[src/rtl/stereo_sample_scheduler.sv]
// Audio frame-rate scheduler: picks the test tone or the external stereo source once per frame and hands a stereo frame downstream.
// Optional SCHED_STATS_EN adds saturating overrun/timeout event counters.
module stereo_sample_scheduler #(
    parameter int CLK_HZ  = 240000000,
    parameter int FS_HZ   = 32000,
    parameter int DIV     = CLK_HZ / FS_HZ,
    parameter int SRC_LAT = 2,
    parameter int TIMEOUT = 64
) (
    input  logic        clk,
    input  logic        reset,
    input  logic        sel_i,
    input  logic        mute_i,
    output logic        tone_en_o,
    input  logic [15:0] tone_data_i,
    output logic        ext_req_o,
    input  logic        ext_ack_i,
    input  logic [15:0] ext_l_i,
    input  logic [15:0] ext_r_i,
    output logic        frame_valid_o,
    input  logic        frame_ready_i,
    output logic [15:0] frame_l_o,
    output logic [15:0] frame_r_o,
    output logic        overrun_o,
    output logic        timeout_o
`ifdef SCHED_STATS_EN
    ,
    output logic [15:0] overrun_cnt_o,
    output logic [15:0] timeout_cnt_o
`endif
);

    // state     | meaning
    // IDLE      | waiting for the frame tick
    // TONE_REQ  | one-cycle enable to the tone generator
    // TONE_WAIT | waiting SRC_LAT cycles for tone_data
    // EXT_REQ   | requesting an external sample, bounded by TIMEOUT
    // LOAD      | publish captured samples as the output frame

    localparam int CNT_W  = (DIV > 1) ? $clog2(DIV) : 1;
    localparam int WMAX   = (SRC_LAT > TIMEOUT) ? SRC_LAT : TIMEOUT;
    localparam int WAIT_W = $clog2(WMAX + 1);

    localparam logic [CNT_W-1:0]  CNT_LAST  = CNT_W'(DIV - 1);
    localparam logic [WAIT_W-1:0] TONE_LOAD = WAIT_W'(SRC_LAT - 1);
    localparam logic [WAIT_W-1:0] EXT_LOAD  = WAIT_W'(TIMEOUT - 1);

    if (SRC_LAT < 1 || TIMEOUT < 1) begin : g_bad_lat
        $fatal(1, "stereo_sample_scheduler: SRC_LAT and TIMEOUT must be at least 1");
    end
    // A frame must always finish before the next tick arrives.
    if (SRC_LAT + TIMEOUT + 4 >= DIV) begin : g_bad_div
        $fatal(1, "stereo_sample_scheduler: SRC_LAT+TIMEOUT+4 must be below DIV");
    end

    typedef enum logic [2:0] {
        ST_IDLE,
        ST_TONE_REQ,
        ST_TONE_WAIT,
        ST_EXT_REQ,
        ST_LOAD
    } state_t;

    state_t              state_q, state_d;
    logic [CNT_W-1:0]    cnt_q, cnt_d;
    logic [WAIT_W-1:0]   wait_q, wait_d;
    logic [15:0]         cap_l_q, cap_l_d;
    logic [15:0]         cap_r_q, cap_r_d;
    logic [15:0]         frame_l_q, frame_l_d;
    logic [15:0]         frame_r_q, frame_r_d;
    logic                frame_valid_q, frame_valid_d;
    logic                overrun_q, overrun_d;
    logic                timeout_q, timeout_d;
    logic                tick;
    logic                load;

    assign tick  = (cnt_q == CNT_LAST);
    assign cnt_d = tick ? '0 : cnt_q + 1'b1;

    always_ff @(posedge clk) begin
        if (reset) begin
            state_q       <= ST_IDLE;
            cnt_q         <= '0;
            wait_q        <= '0;
            cap_l_q       <= '0;
            cap_r_q       <= '0;
            frame_l_q     <= '0;
            frame_r_q     <= '0;
            frame_valid_q <= 1'b0;
            overrun_q     <= 1'b0;
            timeout_q     <= 1'b0;
        end else begin
            state_q       <= state_d;
            cnt_q         <= cnt_d;
            wait_q        <= wait_d;
            cap_l_q       <= cap_l_d;
            cap_r_q       <= cap_r_d;
            frame_l_q     <= frame_l_d;
            frame_r_q     <= frame_r_d;
            frame_valid_q <= frame_valid_d;
            overrun_q     <= overrun_d;
            timeout_q     <= timeout_d;
        end
    end

    always_comb begin
        state_d   = state_q;
        wait_d    = wait_q;
        cap_l_d   = cap_l_q;
        cap_r_d   = cap_r_q;
        timeout_d = 1'b0;
        tone_en_o = 1'b0;
        ext_req_o = 1'b0;
        load      = 1'b0;

        case (state_q)
            ST_IDLE: begin
                if (tick) begin
                    if (sel_i) begin
                        state_d = ST_EXT_REQ;
                        wait_d  = EXT_LOAD;
                    end else begin
                        state_d = ST_TONE_REQ;
                    end
                end
            end
            ST_TONE_REQ: begin
                tone_en_o = 1'b1;
                wait_d    = TONE_LOAD;
                state_d   = ST_TONE_WAIT;
            end
            ST_TONE_WAIT: begin
                if (wait_q == '0) begin
                    cap_l_d = tone_data_i;
                    cap_r_d = tone_data_i;
                    state_d = ST_LOAD;
                end else begin
                    wait_d = wait_q - 1'b1;
                end
            end
            ST_EXT_REQ: begin
                ext_req_o = 1'b1;
                // An ack in the final allowed cycle still wins over the timeout.
                if (ext_ack_i) begin
                    cap_l_d = ext_l_i;
                    cap_r_d = ext_r_i;
                    state_d = ST_LOAD;
                end else if (wait_q == '0) begin
                    timeout_d = 1'b1;
                    state_d   = ST_LOAD;
                end else begin
                    wait_d = wait_q - 1'b1;
                end
            end
            ST_LOAD: begin
                load    = 1'b1;
                state_d = ST_IDLE;
            end
            default: begin
                state_d = ST_IDLE;
            end
        endcase
    end

    always_comb begin
        frame_l_d     = frame_l_q;
        frame_r_d     = frame_r_q;
        frame_valid_d = frame_valid_q;
        overrun_d     = 1'b0;

        if (load) begin
            frame_l_d     = mute_i ? 16'h0000 : cap_l_q;
            frame_r_d     = mute_i ? 16'h0000 : cap_r_q;
            frame_valid_d = 1'b1;
            overrun_d     = frame_valid_q & ~frame_ready_i;
        end else if (frame_valid_q && frame_ready_i) begin
            frame_valid_d = 1'b0;
        end
    end

    assign frame_valid_o = frame_valid_q;
    assign frame_l_o     = frame_l_q;
    assign frame_r_o     = frame_r_q;
    assign overrun_o     = overrun_q;
    assign timeout_o     = timeout_q;

`ifdef SCHED_STATS_EN
    logic [15:0] ovr_cnt_q;
    logic [15:0] to_cnt_q;

    always_ff @(posedge clk) begin
        if (reset) begin
            ovr_cnt_q <= '0;
            to_cnt_q  <= '0;
        end else begin
            if (overrun_q && (ovr_cnt_q != 16'hFFFF)) begin
                ovr_cnt_q <= ovr_cnt_q + 1'b1;
            end
            if (timeout_q && (to_cnt_q != 16'hFFFF)) begin
                to_cnt_q <= to_cnt_q + 1'b1;
            end
        end
    end

    assign overrun_cnt_o = ovr_cnt_q;
    assign timeout_cnt_o = to_cnt_q;
`else
    // Without statistics, overrun_o and timeout_o pulses are the only event reports.
`endif

endmodule
[config.mk]
export PLATFORM = asap7
export DESIGN_NAME = stereo_sample_scheduler
export DESIGN_NICKNAME = d
export VERILOG_FILES = /design/src/rtl/stereo_sample_scheduler.sv
export SDC_FILE = /design/constraint.sdc
export NUM_CORES = 1
export LEC_CHECK = 0
export ABC_AREA = 1
export BUFFER_PORTS_ARGS = -buffer_cell BUFx2_ASAP7_75t_R
export CAP_MARGIN = 25
export CORE_ASPECT_RATIO = 1.1
export CORE_MARGIN = 1
export CORE_UTILIZATION = 49
export CORNER = BC
export CTS_BUF_LIST = BUFx4_ASAP7_75t_R BUFx8_ASAP7_75t_R
export CTS_CLUSTER_DIAMETER = 10
export DETAILED_ROUTE_END_ITERATION = 8
export PLACE_DENSITY = 0.73
export SYNTH_ARGS = -nofsm -noshare
export SYNTH_HDL_FRONTEND = slang
export SYNTH_SLANG_ARGS = --single-unit
[constraint.sdc]
# times in ps, capacitances in fF
create_clock -name clk -period 240 [get_ports clk]
set_clock_uncertainty 10 [all_clocks]
set_input_delay 60 -clock clk [delete_from_list [all_inputs] [get_ports clk]]
set_output_delay 60 -clock clk [all_outputs]
set_load 1 [all_outputs]
# Yosys cells after proc, flatten, opt, wreduce, memory -nomap -nowiden
# Index checks and enable logic that the tools add are counted.
# word_totals
ff_bits,90
in_bits,54
output_inout_bits,37
elab_cells,60
# op_classes
n_addsub,2
n_eq_ne,10
mux,23
bitwise_logic,4
reduce_logical,11
# ops
operator,count
$mux W16,5
$pmux W16 S2,2
$mux W7,4
$pmux W7 S4,1
$add A13 B1 Y13 const B,1
$eq A13 B13 Y1 const B,1
$pmux W3 S4,1
$ne A2 B2 Y1 const B,5
$mux W3,3
$logic_not A7 Y1,1
$sub A7 B1 Y7 const B,1
$eq A3 B2 Y1 const B,2
$mux W1,6
$reduce_and A4 Y1,1
$reduce_bool A2 Y1,2
$reduce_bool A4 Y1,1
$reduce_or A2 Y1,2
$eq A3 B1 Y1 const B,1
$eq A3 B3 Y1 const B,1
$logic_not A3 Y1,1
$not A1 Y1,3
$reduce_and A3 Y1,1
$reduce_or A3 Y1,1
$mux W2,1
other kinds (2),2

# Longest topological paths before layout
# Gate-level depths: netlist of run 1.
# depth
depth_word,4
mapped_depth,10
mapped_depth_nobuf,9

# Worst setup path after synthesis of run 1
# Ideal clock, no wire load.
# synth_timing
kind,register to register
from,register wait_q[0]
to,register wait_q[0]
setup_time_ps,14.0
arrival_ps,176.0
t_required_ps,216.0
path_slack_ps,40.0
stages_incl_launch_ff,8
path_buffers,0
period_less_slack_ps,200.0
cell_sequence,DFFHQNx1 > NAND2x1 > NOR2x1 > NAND3x1 > NAND2x1 > NOR2x2 > NAND2x1 > AOI21x1
# synth_between
elab_chain_cells,4
elab_cells_between_ends,5
cone_classes,add/sub: 1; mux: 3; reduce/logical: 1
# synth_rtl
element,line,source
"start, declared",66,"logic [WAIT_W-1:0] wait_q, wait_d;"
"start signal, assigned",95,wait_q <= wait_d;
$sub A7 B1 Y7 / $logic_not A7 Y1 (equally long branches),--,
$mux W7 *,"133, 148",
$mux W7,144,if (ext_ack_i) begin
$pmux W7 S4 *,116,case (state_q)
# Every way passes the cells marked *; elsewhere a longest branch is shown, timed or not. The select of a mux whose other input is x is not followed.
# A chain may end at the register's enable or synchronous reset.

# Final worst setup path of run 1
# layout_timing
from,register state_q[1]
to,output ext_req_o
# layout_between
elab_chain_cells,2
# layout_rtl
element,line,source
"start, declared",64,"state_t state_q, state_d;"
"start signal, assigned",93,state_q <= state_d;
$eq A3 B2 Y1,116,
$mux W1,116,
"end, declared",16,"output logic ext_req_o,"
# Every way passes these cells.

==> results_dict.tcl, run 1 <==
set metrics [dict create \
    crit_chain "INVx3 -> NAND2x2 -> NOR2x2 -> BUFx2" \
    cp.required_ps 170 \
    ys_warn_count 1 \
    cpMaxStageDelayCell "DFFHQNx2" \
    final_nets 690 \
    fin_crit_sh_pct 94.55 \
    synth_area_um2 65.84 \
    hpwlAfterDp_um 920.2 \
    r2r_end "cap_r_q[5]" \
    dp_slack_ps 22.75 \
    rsz0062_at_grt "false" \
    relSlewSlack_pct 71.32 \
    cp_max_fo 4 \
    placedCellCount 711 \
    fin_area_um2 75.57 \
    maxSlewViolCount 0 \
    outcome "complete, no violations" \
    overflow 0 \
    r2r_slack_ps 23 \
    track_usage_pct 8.370 \
    grt_pass1_vias 4311 \
    cts_hold_buf 0 \
    drtPass1Iterations 4 \
    dr.max_layer_used "M5" \
    fp-row-count 44 \
    portBuffers 90 \
    path_buf_inv 2 \
    synthCells 549 \
    coreArea_um2 130.9 \
    areaGrowthSynthToFinish_pct 14.77 \
    max-clock-path-buffers 2 \
    wirelength_um 1196 \
    seq_power_share_pct 58.6 \
    drive_gt1_share_pct 27.23 \
    hp-class "primary input to flop" \
    leakagePower_nw 45.81 \
    dieArea_um2 184.8 \
    tightest_slew_ps 91.79 \
    vias 4542 \
    layoutNonFillerInstCount 727 \
    pwr-share-clk_pct 33.4 \
    wl_m4_um 100 \
    num_io_pins 91 \
    fmax_mhz 4407 \
    wl_m2_um 491 \
    clk_pin_slew_ps 19 \
    h-tree-depth 3 \
    critPathMaxStageDelay_ps 47 \
    hold_start "frame_ready_i" \
    hold_violations 0 \
    drtIter0Drc 108 \
    holdPathEnd "overrun_o" \
    yosysSeqAreaShare_pct 39.86 \
    ys_types 24 \
    rr_startpoint "state_q[2]" \
    tritoncts "done" \
    viasPerCell 6.248 \
    m3WireLength_um 541 \
    worst-r2r-cell-count 8 \
    crit_family "flip-flops" \
    place_area_um2 73.83 \
    antenna_cells 0 \
    hold-path-cell-count 3 \
    cts_inserted_buffers 9 \
    postRouteAntennaNets 0 \
    synth_area_per_cell_um2 0.1199 \
    cp.arrival_ps 157 \
    syn_nets 603 \
    setup_ws_ps 13.09 \
    numClockSinks 90 \
    drv_cap 0 \
    synth-seq-cells 90 \
    grt_max_degree 34 \
    period_minus_slack_ps 226.9 \
    die_w_um 13.05 \
    end_kind "output pin" \
    fp.dieH_um 14.16 \
    clkLatencyLatePin_ps 48 \
    power_density_nw_per_um2 12790 \
    setup_viol 0 \
    sw_frac_of_total_pct 23.30 \
    power.switching_mw 0.2252 \
    finalWeightedCongestion 0.5457 \
    pwr-share-comb_pct 8.0 \
    drc 0 \
    setup.worst_path.start_class "flop" \
    worstSetupPathType "flop to output pin" \
    tns_ps 0 \
    irDropWorstVdd_v 0.005229 \
    grt_pass1_wl_um 1979 \
    cts-root-buf "BUFx4" \
    wire_per_inst_um 1.645 \
    internal_power_mw 0.7414 \
    initial_core_util_pct 50.31 \
]
[worst max-delay path by stage]
stage,startpoint,to,slack [ps],cells past startpoint
6_report,state_q[1],ext_req_o,13,4
3_5_place_dp,state_q[1],cap_l_q[0],23,8
3_3_place_gp,state_q[1],cap_r_q[3],27,8
2_1_floorplan,wait_q[0],wait_q[0],40,7
5_1_grt,state_q[1],ext_req_o,4,4
4_1_cts,state_q[2],ext_req_o,0.3,3
[synthesized netlist by cell type]
cell / count / area (um2)
AND2x2: 2 / 0.1750
AND3x1: 9 / 0.7873
AND4x1: 2 / 0.2041
AO21x1: 10 / 0.8748
AO32x1: 32 / 3.732
AOI211x1: 1 / 0.1750
AOI21x1: 43 / 5.016
BUFx2: 21 / 1.531
BUFx3: 6 / 0.5249
BUFx6f: 5 / 0.7290
DFFHQNx1: 90 / 26.24
INVx1: 128 / 5.599
INVx2: 2 / 0.1166
INVx3: 1 / 0.07290
NAND2x1: 44 / 3.849
NAND2x2: 2 / 0.2916
NAND3x1: 4 / 0.6415
NOR2x1: 59 / 5.161
NOR2x2: 3 / 0.4374
NOR3x1: 1 / 0.1604
OA21x2: 34 / 3.470
OAI21x1: 45 / 5.249
XNOR2x2: 1 / 0.1604
XOR2x2: 4 / 0.6415
[state kept, by name (all words and copies together) (netlist names)]
name           cells
cap_l_q           16
cap_r_q           16
cnt_q             13
frame_l_o         16
frame_r_o         16
frame_valid_o      1
overrun_o          1
state_q            3
timeout_o          1
wait_q             7
[timing repair]
| action | 4_1_cts | 5_1_grt |
|---|---|---|
| resized for setup | 1 | 1 |
| setup buffers | 1 | 1 |
| endpoints found under the setup margin | 1 | 1 |
| cloned | 0 | 0 |
[power by group through the flow]
stage	Clock, mW	Combinational [mW]	Sequential [mW]
floorplan	0	0.0513	0.588
global placement	0	0.0774	0.588
detailed placement	0	0.0778	0.588
CTS	0.330	0.0779	0.566
global route	0.345	0.0811	0.565
finish	0.323	0.0776	0.566
[stage by stage]
step | power, mW | util, % | hold WS [ps]
5_1_grt | 0.9913 | 57.74 | 15.02
3_5_place_dp | 0.6659 | 56.42 | 34.90
2_1_floorplan | 0.6392 | - | 33.85
4_1_cts | 0.9735 | 57.66 | 16.63
3_3_place_gp | 0.6654 | 56.42 | 35.65
6_report | 0.9666 | 57.74 | 18.83
[area by class of cell]
type / count / area [um2]
repair buffers: 108 / 8.369
fillers: 710 / 55.30
multi-input cells: 296 / 31.03
clock inverters: 2 / 0.1604
well taps: 88 / 2.566
inverters: 131 / 5.803
flip-flops and latches: 90 / 26.27
clock buffers: 12 / 1.371
[layout by cell type (no fill, tap or decap), drive strengths merged]
master / netlist / routed
XOR2: 4 / 4
AOI211: 1 / 1
BUF: 32 / 120
NOR2: 62 / 62
AND4: 2 / 2
AO32: 32 / 32
DFFHQN: 90 / 90
AOI21: 43 / 43
AND3: 9 / 9
OA21: 34 / 34
NAND3: 4 / 4
AND2: 2 / 2
OAI21: 45 / 45
XNOR2: 1 / 1
NAND2: 46 / 46
NOR3: 1 / 1
INV: 131 / 133
AO21: 10 / 10
[cells by family after synthesis]
logic type,after synthesis,share of synthesized area (%)
compound gates,165,28.12
flops,90,39.86
simple gates,126,17.78
buf+inv,163,13.02
xor+xnor,5,1.218
[worst reg2reg max path, stage by stage, from the launching register on]
cell and delay [ps]:
DFFHQNx2 51, BUFx3 20, INVx1 12, NOR2x1 15
NAND3x1 15, OAI21x1 20, BUFx6f 31, OAI21x1 22
AOI21x1 12
[layer usage]
metal,GRT usage [%],up-vias
M7,0,-
M6,0,0
M5,3.997,0
M4,2.813,59
M3,15.07,218
M2,19.36,2358
M1,-,1907
Note: power is estimated with default switching activity, not from simulation.
==> run 2, diff against run 1 <==
--- a/config.mk
+++ b/config.mk
@@ -6,16 +6,17 @@
 export NUM_CORES = 1
 export LEC_CHECK = 0
 export ABC_AREA = 1
+export ABC_CLOCK_PERIOD_IN_PS = 240
 export BUFFER_PORTS_ARGS = -buffer_cell BUFx2_ASAP7_75t_R
 export CAP_MARGIN = 25
 export CORE_ASPECT_RATIO = 1.1
 export CORE_MARGIN = 1
-export CORE_UTILIZATION = 49
+export CORE_UTILIZATION = 50
 export CORNER = BC
 export CTS_BUF_LIST = BUFx4_ASAP7_75t_R BUFx8_ASAP7_75t_R
 export CTS_CLUSTER_DIAMETER = 10
 export DETAILED_ROUTE_END_ITERATION = 8
-export PLACE_DENSITY = 0.73
+export PLACE_DENSITY = 0.74
 export SYNTH_ARGS = -nofsm -noshare
 export SYNTH_HDL_FRONTEND = slang
 export SYNTH_SLANG_ARGS = --single-unit
==> run 2 against run 1 <==
Net effect: critical path depth did not move; via count is 0.29% lower; routed wire length fell by 0.92%; worst hold slack lost 0.79 ps; clock-buffer cell count shrank 1; die area fell by 1.7%; sequential cell count unchanged; fmax is 2.0% lower; clock power about the same; sequential power about the same; final cell count fell by 0.28%; critical path type unchanged; critical endpoint unchanged.
==> results_dict.tcl, run 2 (synthesis results as in run 1) <==
set metrics [dict create \
    outcome "complete, no violations" \
    end_kind "output pin" \
    irDropWorstVdd_v 0.006203 \
    cp_max_fo 4 \
    clk_pin_slew_ps 19 \
    num_io_pins 91 \
    h-tree-depth 3 \
    sw_frac_of_total_pct 24.51 \
    fp-row-count 44 \
    hold_violations 0 \
    power_mw 0.9624 \
    cp.required_ps 170 \
    fp.dieH_um 14.04 \
    drtIter0Drc 104 \
    most-common-layout-cells "INVx1, DFFHQNx1, BUFx2" \
    m3WireLength_um 541 \
    final_common_cell "INVx1" \
    clkLatencyLatePin_ps 49 \
    r2r_end "cap_r_q[3]" \
    fin_crit_sh_pct 96.47 \
    wirelength_um 1185 \
    antenna_cells 0 \
    post_cts_resized 0 \
    relSlewSlack_pct 67.29 \
    final_nets 686 \
    setup_viol 0 \
    viasPerCell 6.247 \
    postRouteAntennaNets 0 \
    die_w_um 12.94 \
    wire_per_inst_um 1.634 \
    fillerInstances 711 \
    hold_start "frame_ready_i" \
    pwr-share-clk_pct 33.3 \
    numClockSinks 90 \
    worstSetupPathType "flop to output pin" \
    rr_startpoint "state_q[1]" \
    seq_area_um2 26.24 \
    cp.arrival_ps 162 \
    grt_max_degree 49 \
    max-clock-path-buffers 2 \
    track_usage_pct 8.388 \
    cts_setup_buffers 0 \
    initial_core_util_pct 50.81 \
    wl_m2_um 471 \
    cts_hold_buf 0 \
    maxSlewViolCount 0 \
    pwr-share-comb_pct 8.0 \
    dieArea_um2 181.6 \
    r2r_slack_ps 33 \
    wl_m4_um 109 \
    hold-path-cell-count 3 \
    vias 4529 \
    worst-r2r-cell-count 7 \
    setup.worst_path.start_class "flop" \
    fmax_mhz 4319 \
    hpwlAfterDp_um 911.3 \
    drv_cap 0 \
    coreArea_um2 129.6 \
    cts_inserted_buffers 9 \
    power.switching_mw 0.2359 \
    tightest_slew_ps 104.7 \
    leakagePower_nw 45.14 \
    finalWeightedCongestion 0.5499 \
    period_minus_slack_ps 231.5 \
    tns_ps 0 \
    fin_area_um2 75.20 \
    areaGrowthSynthToFinish_pct 14.22 \
    rsz0062_at_grt "false" \
    grt_pass1_wl_um 1964 \
    holdPathEnd "overrun_o" \
    grt_pass1_vias 4364 \
    seq_power_share_pct 58.7 \
    drc 0 \
    multi_input_area_um2 31.03 \
    place_area_um2 73.66 \
    drive_gt1_share_pct 26.69 \
    cts-root-buf "BUFx4" \
    drtPass1Iterations 3 \
    hp-class "primary input to flop" \
    tritoncts "done" \
    portBuffers 90 \
    overflow 0 \
    power_density_nw_per_um2 12800 \
    internal_power_mw 0.7265 \
    critPathLaunch "state_q[1]" \
]
run 2: cell types whose count changed in the layout (fill, tap and decap cells not counted):
cell	previous run	this run
BUFx3	14	10
BUFx8	2	1
DFFHQNx1	88	90
DFFHQNx2	2	0
INVx2	4	6
INVx3	1	2
run 2: worst max path at each step:
stage | cells past startpoint | end | slack (ps)
final | 4 | ext_req_o | 8
after global routing | 4 | ext_req_o | 1
after CTS | 4 | ext_req_o | 7
after detailed placement | 7 | cap_l_q[11] | 32
after global placement | 7 | cap_r_q[12] | 35
after floorplan | 7 | wait_q[0] | 40
run 2: through the flow:
stage | std cells | hold slack [ps] | setup slack, ps | util, %
floorplan | 549 | 33.85 | 40.01 | -
global placement | 709 | 35.64 | 35.35 | 56.84
detailed placement | 709 | 35.99 | 31.89 | 56.84
CTS | 725 | 16.53 | 6.906 | 58.03
global route | 725 | 15.54 | 0.9920 | 58.03
finish | 725 | 18.04 | 8.462 | 58.03
run 2: power groups by stage:
stage          registers (mW)  clock network, mW  logic [mW]
2_1_floorplan           0.588                  0      0.0513
3_3_place_gp            0.588                  0      0.0768
3_5_place_dp            0.588                  0      0.0772
4_1_cts                 0.566              0.324      0.0772
5_1_grt                 0.565              0.341      0.0807
6_report                0.565              0.320      0.0766
run 2: area by class of cell:
| class | count | share of cell area, % |
|---|---|---|
| clock buffer | 11 | 1.590 |
| clock inverter | 5 | 0.4653 |
| inverter | 131 | 7.716 |
| multi-input combinational | 296 | 41.26 |
| sequential | 90 | 34.90 |
| tap | 88 | 3.412 |
| timing repair buffer | 104 | 10.66 |
run 2: worst max-delay path, cell delays in order (launching register included):
cell      delay (ps)
DFFHQNx1          50
INVx3             13
NAND2x2           15
NOR2x2            16
BUFx2             19
run 2: per-layer routing:
metal,global-route usage [%],share of wire (%),vias to the layer above
M7,0,0,-
M6,0,0,0
M5,4.153,5.3,0
M4,2.861,9.2,56
M3,15.42,46,223
M2,18.85,40,2349
M1,-,-,1901
==> run 3, diff against run 2 <==
--- a/config.mk
+++ b/config.mk
@@ -9,7 +9,6 @@
 export ABC_CLOCK_PERIOD_IN_PS = 240
 export BUFFER_PORTS_ARGS = -buffer_cell BUFx2_ASAP7_75t_R
 export CAP_MARGIN = 25
-export CORE_ASPECT_RATIO = 1.1
 export CORE_MARGIN = 1
 export CORE_UTILIZATION = 50
 export CORNER = BC
==> run 3 against run 2 <==
Net effect: final cell count down 0.69%; highest routed layer unchanged; sequential cell count unchanged; total power down 1.3%; setup slack worse by 2.1 ps; cell area down 0.27%; combinational power up 1%; fmax down 0.91%; largest cell class unchanged; clock-buffer cell count down 2; via count up 1.4%; worst hold slack worse by 0.27 ps; critical endpoint unchanged; non-clock buffer count down 1.
==> results_dict.tcl, run 3 (synthesis results as in run 1) <==
set metrics [dict create \
    crit_family "flip-flops" \
    setup_viol 0 \
    portBuffers 90 \
    setup_ws_ps 6.333 \
    seq_power_share_pct 59.4 \
    finalWeightedCongestion 0.6099 \
    cp.required_ps 170 \
    rsz0062_at_grt "false" \
    hpwlAfterDp_um 881.9 \
    tightest_slew_ps 92.78 \
    drc 0 \
    overflow 0 \
    sw_frac_of_total_pct 25.86 \
    drtIter0Drc 99 \
    power_mw 0.9502 \
    drive_gt1_share_pct 26.89 \
    dp_slack_ps 18.59 \
    h-tree-depth 3 \
    grt_pass1_vias 4395 \
    wire_per_inst_um 1.621 \
    hp-class "primary input to flop" \
    die_w_um 13.48 \
    fin_crit_sh_pct 97.36 \
    cts_hold_buf 0 \
    leakagePower_nw 45.17 \
    fp-row-count 42 \
    vias 4591 \
    multi_input_area_um2 31.03 \
    path_buf_inv 1 \
    hold_violations 0 \
    drtPass1Iterations 2 \
    final_nets 685 \
    critPathMaxStageDelay_ps 57 \
    cts_inserted_buffers 9 \
    viasPerCell 6.376 \
    pwr-share-comb_pct 8.1 \
    end_kind "output pin" \
    r2r_slack_ps 24 \
    postRouteAntennaNets 0 \
    wl_m2_um 428 \
    internal_power_mw 0.7044 \
    wl_m4_um 104 \
    clkLatencyLatePin_ps 49 \
    final_common_cell "INVx1" \
    m3WireLength_um 557 \
    areaGrowthSynthToFinish_pct 13.91 \
    cts-root-buf "BUFx4" \
    grt_max_degree 34 \
    drv_cap 0 \
    worstSetupPathType "flop to output pin" \
    irDropWorstVdd_v 0.003706 \
    clk_pin_slew_ps 20 \
    crit_chain "NAND2x2 -> NOR2x2 -> BUFx2" \
    max-clock-path-buffers 2 \
    cp_max_fo 6 \
    initial_core_util_pct 50.72 \
    grt_pass1_wl_um 1902 \
    power.switching_mw 0.2457 \
    maxSlewViolCount 0 \
    tritoncts "done" \
    period_minus_slack_ps 233.7 \
    coreArea_um2 129.8 \
    pwr-share-clk_pct 32.4 \
    setup.worst_path.start_class "flop" \
    power_density_nw_per_um2 12670 \
    fp.dieH_um 13.48 \
    relSlewSlack_pct 71.01 \
    track_usage_pct 8.137 \
    seq_area_um2 26.27 \
    most-common-layout-cells "INVx1, BUFx2, DFFHQNx1" \
    num_io_pins 91 \
    outcome "complete, no violations" \
    tns_ps 0 \
    cpMaxStageDelayCell "DFFHQNx2" \
    fillerInstances 698 \
    wirelength_um 1167 \
    numClockSinks 90 \
    dieArea_um2 181.6 \
    cp.arrival_ps 164 \
    fmax_mhz 4280 \
    antenna_cells 0 \
]
-- run 3: area by class of cell --
class	count	area share, %
Timing Repair Buffer	103	10.65
Sequential cell	90	35.03
Tap cell	84	3.266
Inverter	131	7.737
Clock buffer	9	1.225
Multi-Input combinational cell	296	41.37
Clock inverter	7	0.7193
-- run 3: final timing paths --
path,from,endpoint,depth (start not counted)
max,state_q[2],ext_req_o,3
min reg2reg,cap_l_q[10],frame_l_o[10],2
min,frame_ready_i,overrun_o,3
max reg2reg,state_q[2],cap_l_q[6],7
-- run 3: timing repair --
item	4_1_cts	5_1_grt
setup buffers	1	0
setup endpoints to repair	1	1
resized for setup	1	1
pin swaps	0	0
-- run 3: layer usage --
layer	part of all wire [%]	GRT usage, %	vias up
M7	0	0	-
M6	0	0	0
M5	6.5	4.317	0
M4	8.9	2.694	74
M3	48	16.26	240
M2	37	16.71	2378
M1	-	-	1899
-- run 3: worst min-delay path, cell delays in order --
cell	delay [ps]
BUFx2	10
NOR2x1	7
AND3x1	12
-- run 3: power by group through the flow --
stage | Combinational, mW | Sequential (mW) | Clock [mW]
final | 0.0774 | 0.565 | 0.308
after global routing | 0.0810 | 0.565 | 0.328
after CTS | 0.0778 | 0.565 | 0.311
after detailed placement | 0.0776 | 0.588 | 0
after global placement | 0.0771 | 0.588 | 0
after floorplan | 0.0513 | 0.588 | 0
-- run 3: through the flow --
step           util (%)  hold WS [ps]  cells  cell area [um2]
4_1_cts           57.76         16.88    720            74.98
5_1_grt           57.77         15.85    720            75.00
3_5_place_dp      56.56         35.47    703            73.42
2_1_floorplan         -         33.85    549            65.84
3_3_place_gp      56.56         35.70    703            73.42
6_report          57.77         17.77    720            75.00
